### src/rtl/cic_integ_decim.sv
// CIC decimator front end: a cascade of wrapping integrators plus the frame
// counter that picks one integrated sample out of every R accepted samples.
// The comb section downstream relies on modulo-2^OUT_WIDTH wrap, so no
// saturation or overflow detection is done here.
module cic_integ_decim #(
   parameter int IN_WIDTH   = 5,
   parameter int NUM_STAGES = 1,
   parameter int OUT_WIDTH  = 48,
   parameter int RATE_WIDTH = 9
) (
   input  logic                  clk,
   input  logic                  sync_reset_n,
   input  logic [RATE_WIDTH-1:0] rate,
   input  logic                  s_axis_tvalid,
   input  logic [IN_WIDTH-1:0]   s_axis_tdata,
   output logic                  m_axis_tvalid,
   output logic [OUT_WIDTH-1:0]  m_axis_tdata,
   output logic                  frame_start
);

   logic                  accept;
   logic [RATE_WIDTH-1:0] rate_eff;
   logic [RATE_WIDTH-1:0] r_latched;
   logic [RATE_WIDTH-1:0] r_frame;
   logic [RATE_WIDTH-1:0] cnt;
   logic                  frame_first;
   logic                  frame_last;
   logic [OUT_WIDTH-1:0]  sample_ext;

   logic [OUT_WIDTH-1:0]  acc [NUM_STAGES];
   logic [NUM_STAGES-1:0] valid_pipe;
   logic [NUM_STAGES-1:0] tag_pipe;

   // A sample is taken only outside reset, so tvalid during reset is ignored.
   // The first sample of a frame uses the incoming rate, since that is the
   // value being latched on this very cycle; later samples use the latch.
   always_comb begin
      accept      = sync_reset_n && s_axis_tvalid;
      rate_eff    = (rate == '0) ? RATE_WIDTH'(1) : rate;
      frame_first = (cnt == '0);
      r_frame     = frame_first ? rate_eff : r_latched;
      frame_last  = (cnt == (r_frame - RATE_WIDTH'(1)));
      frame_start = accept && frame_first;
      sample_ext  = {{(OUT_WIDTH-IN_WIDTH){s_axis_tdata[IN_WIDTH-1]}}, s_axis_tdata};
   end

   // Frame counter and rate latch; the rate is captured only on a frame's
   // first sample so a mid-frame change waits for the next frame.
   always_ff @(posedge clk) begin
      if (!sync_reset_n) begin
         cnt       <= '0;
         r_latched <= RATE_WIDTH'(1);
      end else if (accept) begin
         if (frame_first) begin
            r_latched <= rate_eff;
         end
         cnt <= frame_last ? '0 : (cnt + RATE_WIDTH'(1));
      end
   end

   // Integrator cascade: stage 0 adds the new sample, stage k adds the value
   // stage k-1 produced one cycle earlier, gated by the matching valid bit so
   // input gaps stall integration while data already in flight keeps moving.
   always_ff @(posedge clk) begin
      if (!sync_reset_n) begin
         for (int k = 0; k < NUM_STAGES; k++) begin
            acc[k] <= '0;
         end
         valid_pipe <= '0;
         tag_pipe   <= '0;
      end else begin
         if (accept) begin
            acc[0] <= acc[0] + sample_ext;
         end
         for (int k = 1; k < NUM_STAGES; k++) begin
            if (valid_pipe[k-1]) begin
               acc[k] <= acc[k] + acc[k-1];
            end
         end
         valid_pipe[0] <= accept;
         tag_pipe[0]   <= accept && frame_last;
         for (int k = 1; k < NUM_STAGES; k++) begin
            valid_pipe[k] <= valid_pipe[k-1];
            tag_pipe[k]   <= tag_pipe[k-1];
         end
      end
   end

   // Output register: one pulse per frame once the tagged sample has passed
   // the last integrator; the data word holds its value between pulses.
   always_ff @(posedge clk) begin
      if (!sync_reset_n) begin
         m_axis_tvalid <= 1'b0;
         m_axis_tdata  <= '0;
      end else begin
         m_axis_tvalid <= tag_pipe[NUM_STAGES-1];
         if (tag_pipe[NUM_STAGES-1]) begin
            m_axis_tdata <= acc[NUM_STAGES-1];
         end
      end
   end

endmodule

### config.mk
export PLATFORM = ihp-sg13g2
export DESIGN_NAME = cic_integ_decim
export DESIGN_NICKNAME = d
export VERILOG_FILES = /design/src/rtl/cic_integ_decim.sv
export SDC_FILE = /design/constraint.sdc
export NUM_CORES = 1
export LEC_CHECK = 0
export BUFFER_PORTS_ARGS = -buffer_cell sg13g2_buf_2
export CORE_UTILIZATION = 33
export DETAILED_ROUTE_END_ITERATION = 12
export SLEW_MARGIN = 20
export SYNTH_ARGS = -nofsm -noshare
export SYNTH_HDL_FRONTEND = slang
export SYNTH_SLANG_ARGS = --single-unit
### constraint.sdc
create_clock -name clk -period 2.4 [get_ports clk]
set_input_delay 0.6 -clock clk [delete_from_list [all_inputs] [get_ports clk]]
set_output_delay 0.6 -clock clk [all_outputs]
set_load 0.01 [all_outputs]
==> impl_metrics.json <==
{
  "status": "finished, violations left",
  "violations": "fanout limit",
  "leakagePower_uw": 1.65,
  "hold_buffers": 0,
  "cp.arrival_ns": 2.40,
  "max_slew_margin_pct": 85.1,
  "gp_congestion": 0.486,
  "layout_min_cycle_time_ns": 2.16,
  "ctsResizeCount": 0,
  "row_count": 54,
  "first_iter_violations": 423,
  "dr.pass1.iters": 5,
  "seq_area_frac_synth_pct": 39.7,
  "end_kind": "flip-flop",
  "area_growth_pct": 20.5,
  "crit_chain": "or4_1 -> nor3_2 -> buf_4 -> mux2_1 -> nand4_1 -> a21o_1 -> and2_1 -> nor4_2 -> a21o_2 -> nor2_2",
  "fmax_mhz": 464,
  "drive_above_1_share_pct": 10.7,
  "synth_area_mm2": 0.0143,
  "drv_fanout": 1,
  "ant_nets": 0,
  "grtUsageTotal_pct": 6.84,
  "vias": 7409,
  "clk-insertion-delay-late_ns": 0.38,
  "num_antenna_cells": 0,
  "root_buffer": "buf_8",
  "drc": 0,
  "synth_most_common_cell": "nand2_1",
  "syn_area_per_cell_um2": 14.2,
  "synth_common_cells": "nand2_1, dfrbpq_1, nor2_1",
  "synth_ff_type": "dfrbpq_1",
  "fillCellCount": 2684,
  "powerDensity_mw_per_mm2": 410,
  "cap_violations": 0,
  "place_inst": 1198,
  "drt-wirelength-per-cell_um": 23.9,
  "vdd_drop_max_mv": 13.8,
  "netlist_instances": 1010,
  "synth_seq_cells": 116,
  "synth.distinct_cells": 36,
  "path_clk_slew_ns": 0.03,
  "die_h_um": 243,
  "clock-skew-final_ns": 0.0239,
  "slew_viol_final": 0,
  "dieWidth_um": 243,
  "overflow": 0,
  "fin_setup_tns_ns": 0,
  "worstPathMaxFanout": 8,
  "critPathLaunchType": "flip-flop",
  "grt_pass1_wl_um": 48100,
  "synth_area_leaders": "dfrbpq_1, nand2_1, nor2_1, a21oi_1, mux2_1",
  "grt_max_degree": 17,
  "critPathMaxStageDelay_ns": 0.27,
  "setup_viol": 0,
  "ys.warnings.count": 1,
  "h-tree-depth": 5,
  "dieArea_mm2": 0.0592,
  "final-hold-violation-count": 0,
  "fp.coreArea_mm2": 0.0424,
  "synth.top_cell.area_share_pct": 39.7,
  "post-synth-top-area-cell": "dfrbpq_1",
  "cts_setup_buffers": 0,
  "grt_pass1_vias": 7609,
  "worst_pin_slew_ns": 0.373,
  "numClockSinks": 116,
  "criticalPathCategory": "reg2reg",
  "rsz0062_at_grt": "false",
  "post-route-period-util_pct": 89.9,
  "cpMaxStageDelayCell": "or4_1",
  "antenna_found_initial": 0,
  "holdCritPathClass": "reg2reg",
  "cts_made_buffers": 49,
  "portBuffers": 66,
  "fin_cells": 1259,
  "cts_tree": "built",
  "dp_hpwl_um": 22900,
  "initial_utilization_pct": 33.8,
  "viasPerCell": 5.88,
  "final_nets": 1266,
  "io_pins": 67,
  "cts_buffer_depth": 3,
  "wl_um": 30100,
  "taps": 0,
  "critPathRequiredTime_ns": 2.64
}
[cell type report]
type	instances	area [µm²]	area share (%)
clock buffers	49	1500	8.71
repair buffers	176	1420	8.24
flip-flops and latches	116	5680	32.9
clock inverters	12	65.3	0.378
multi-input cells	769	7630	44.2
tie cells	116	842	4.88
inverters	21	114	0.662
[cell families after synthesis]
family | count (synthesis) | synth area share, %
other cells | 1 | 0.0506
simple gates | 524 | 32.9
buf+inv | 124 | 7.01
xor+xnor | 48 | 4.86
compound gates | 162 | 11.1
flops | 116 | 39.7
mux | 35 | 4.44
[layout by cell type (no fill, tap or decap), types with 2 or more instances in the layout]
| cell | count |
|---|---|
| tiehi | 116 |
| buf_1 | 102 |
| and3_1 | 13 |
| buf_16 | 16 |
| nand4_1 | 42 |
| inv_1 | 33 |
| o21ai_1 | 44 |
| dfrbpq_1 | 116 |
| a21oi_1 | 83 |
| a22oi_1 | 12 |
| a21o_1 | 15 |
| xor2_1 | 28 |
| a221oi_1 | 7 |
| nor2_1 | 105 |
| buf_8 | 33 |
| nand3b_1 | 6 |
| or4_1 | 9 |
| nor3_1 | 23 |
| xnor2_1 | 20 |
| or2_1 | 10 |
| and2_1 | 32 |
| buf_4 | 2 |
| nor4_2 | 2 |
| nor2_2 | 5 |
| nor2b_1 | 12 |
| or3_1 | 8 |
| nand2_1 | 118 |
| buf_2 | 72 |
| mux2_1 | 34 |
| nor2b_2 | 2 |
| nor4_1 | 20 |
| and4_1 | 10 |
| nand2b_1 | 65 |
| nand3_1 | 41 |
[stage by stage]
stage	cell area, µm²	util (%)	power [µW]	hold WS, ns	setup WS, ns
final	17300	40.7	7080	0.298	0.243
after global routing	17300	40.7	7380	0.292	0.0915
after CTS	17300	40.7	7080	0.303	0.257
after detailed placement	15700	37.0	4260	0.295	0.0854
after global placement	15700	37.0	4250	0.293	0.141
after floorplan	15200	-	3960	0.283	0.358
[metal layers]
layer / up-vias / routed length (µm) / track usage [%]
Metal1: 3905 / - / -
Metal5: - / 0 / 0
Metal2: 3355 / 15300 / 16.4
Metal3: 149 / 14000 / 11.4
Metal4: 0 / 749 / 0.0369
[flip-flops by register name, indices dropped and copies added (netlist names)]
name and count:
m_axis_tvalid 1, cnt 9, r_latched 9, m_axis_tdata 48, acc 48, tag_pipe 1
[path summary, 6_finish.rpt]
check        slack, ns  cells past startpoint                          start                            end
max               0.24                     10            cnt[5]$_SDFFE_PN0P_            cnt[7]$_SDFFE_PN0P_
min               0.30                      2  m_axis_tdata[31]$_SDFFE_PN0P_  m_axis_tdata[31]$_SDFFE_PN0P_
max reg2reg       0.24                     10            cnt[5]$_SDFFE_PN0P_            cnt[7]$_SDFFE_PN0P_
min reg2reg       0.30                      2  m_axis_tdata[31]$_SDFFE_PN0P_  m_axis_tdata[31]$_SDFFE_PN0P_
[report_power, final]
part	switching (µW)	internal, µW
logic	723	531
clock network	820	1990
registers	173	2840
[critical path: cells and delay by family (launching register included)]
family / cells / cell delay [ns]
AOI/OAI and AO/OA: 2 / 0.39
buffers and inverters: 1 / 0.19
muxes: 1 / 0.20
DFF: 1 / 0.24
and+or+nand+nor: 6 / 1.03
Note: power is estimated with default switching activity, not from simulation.
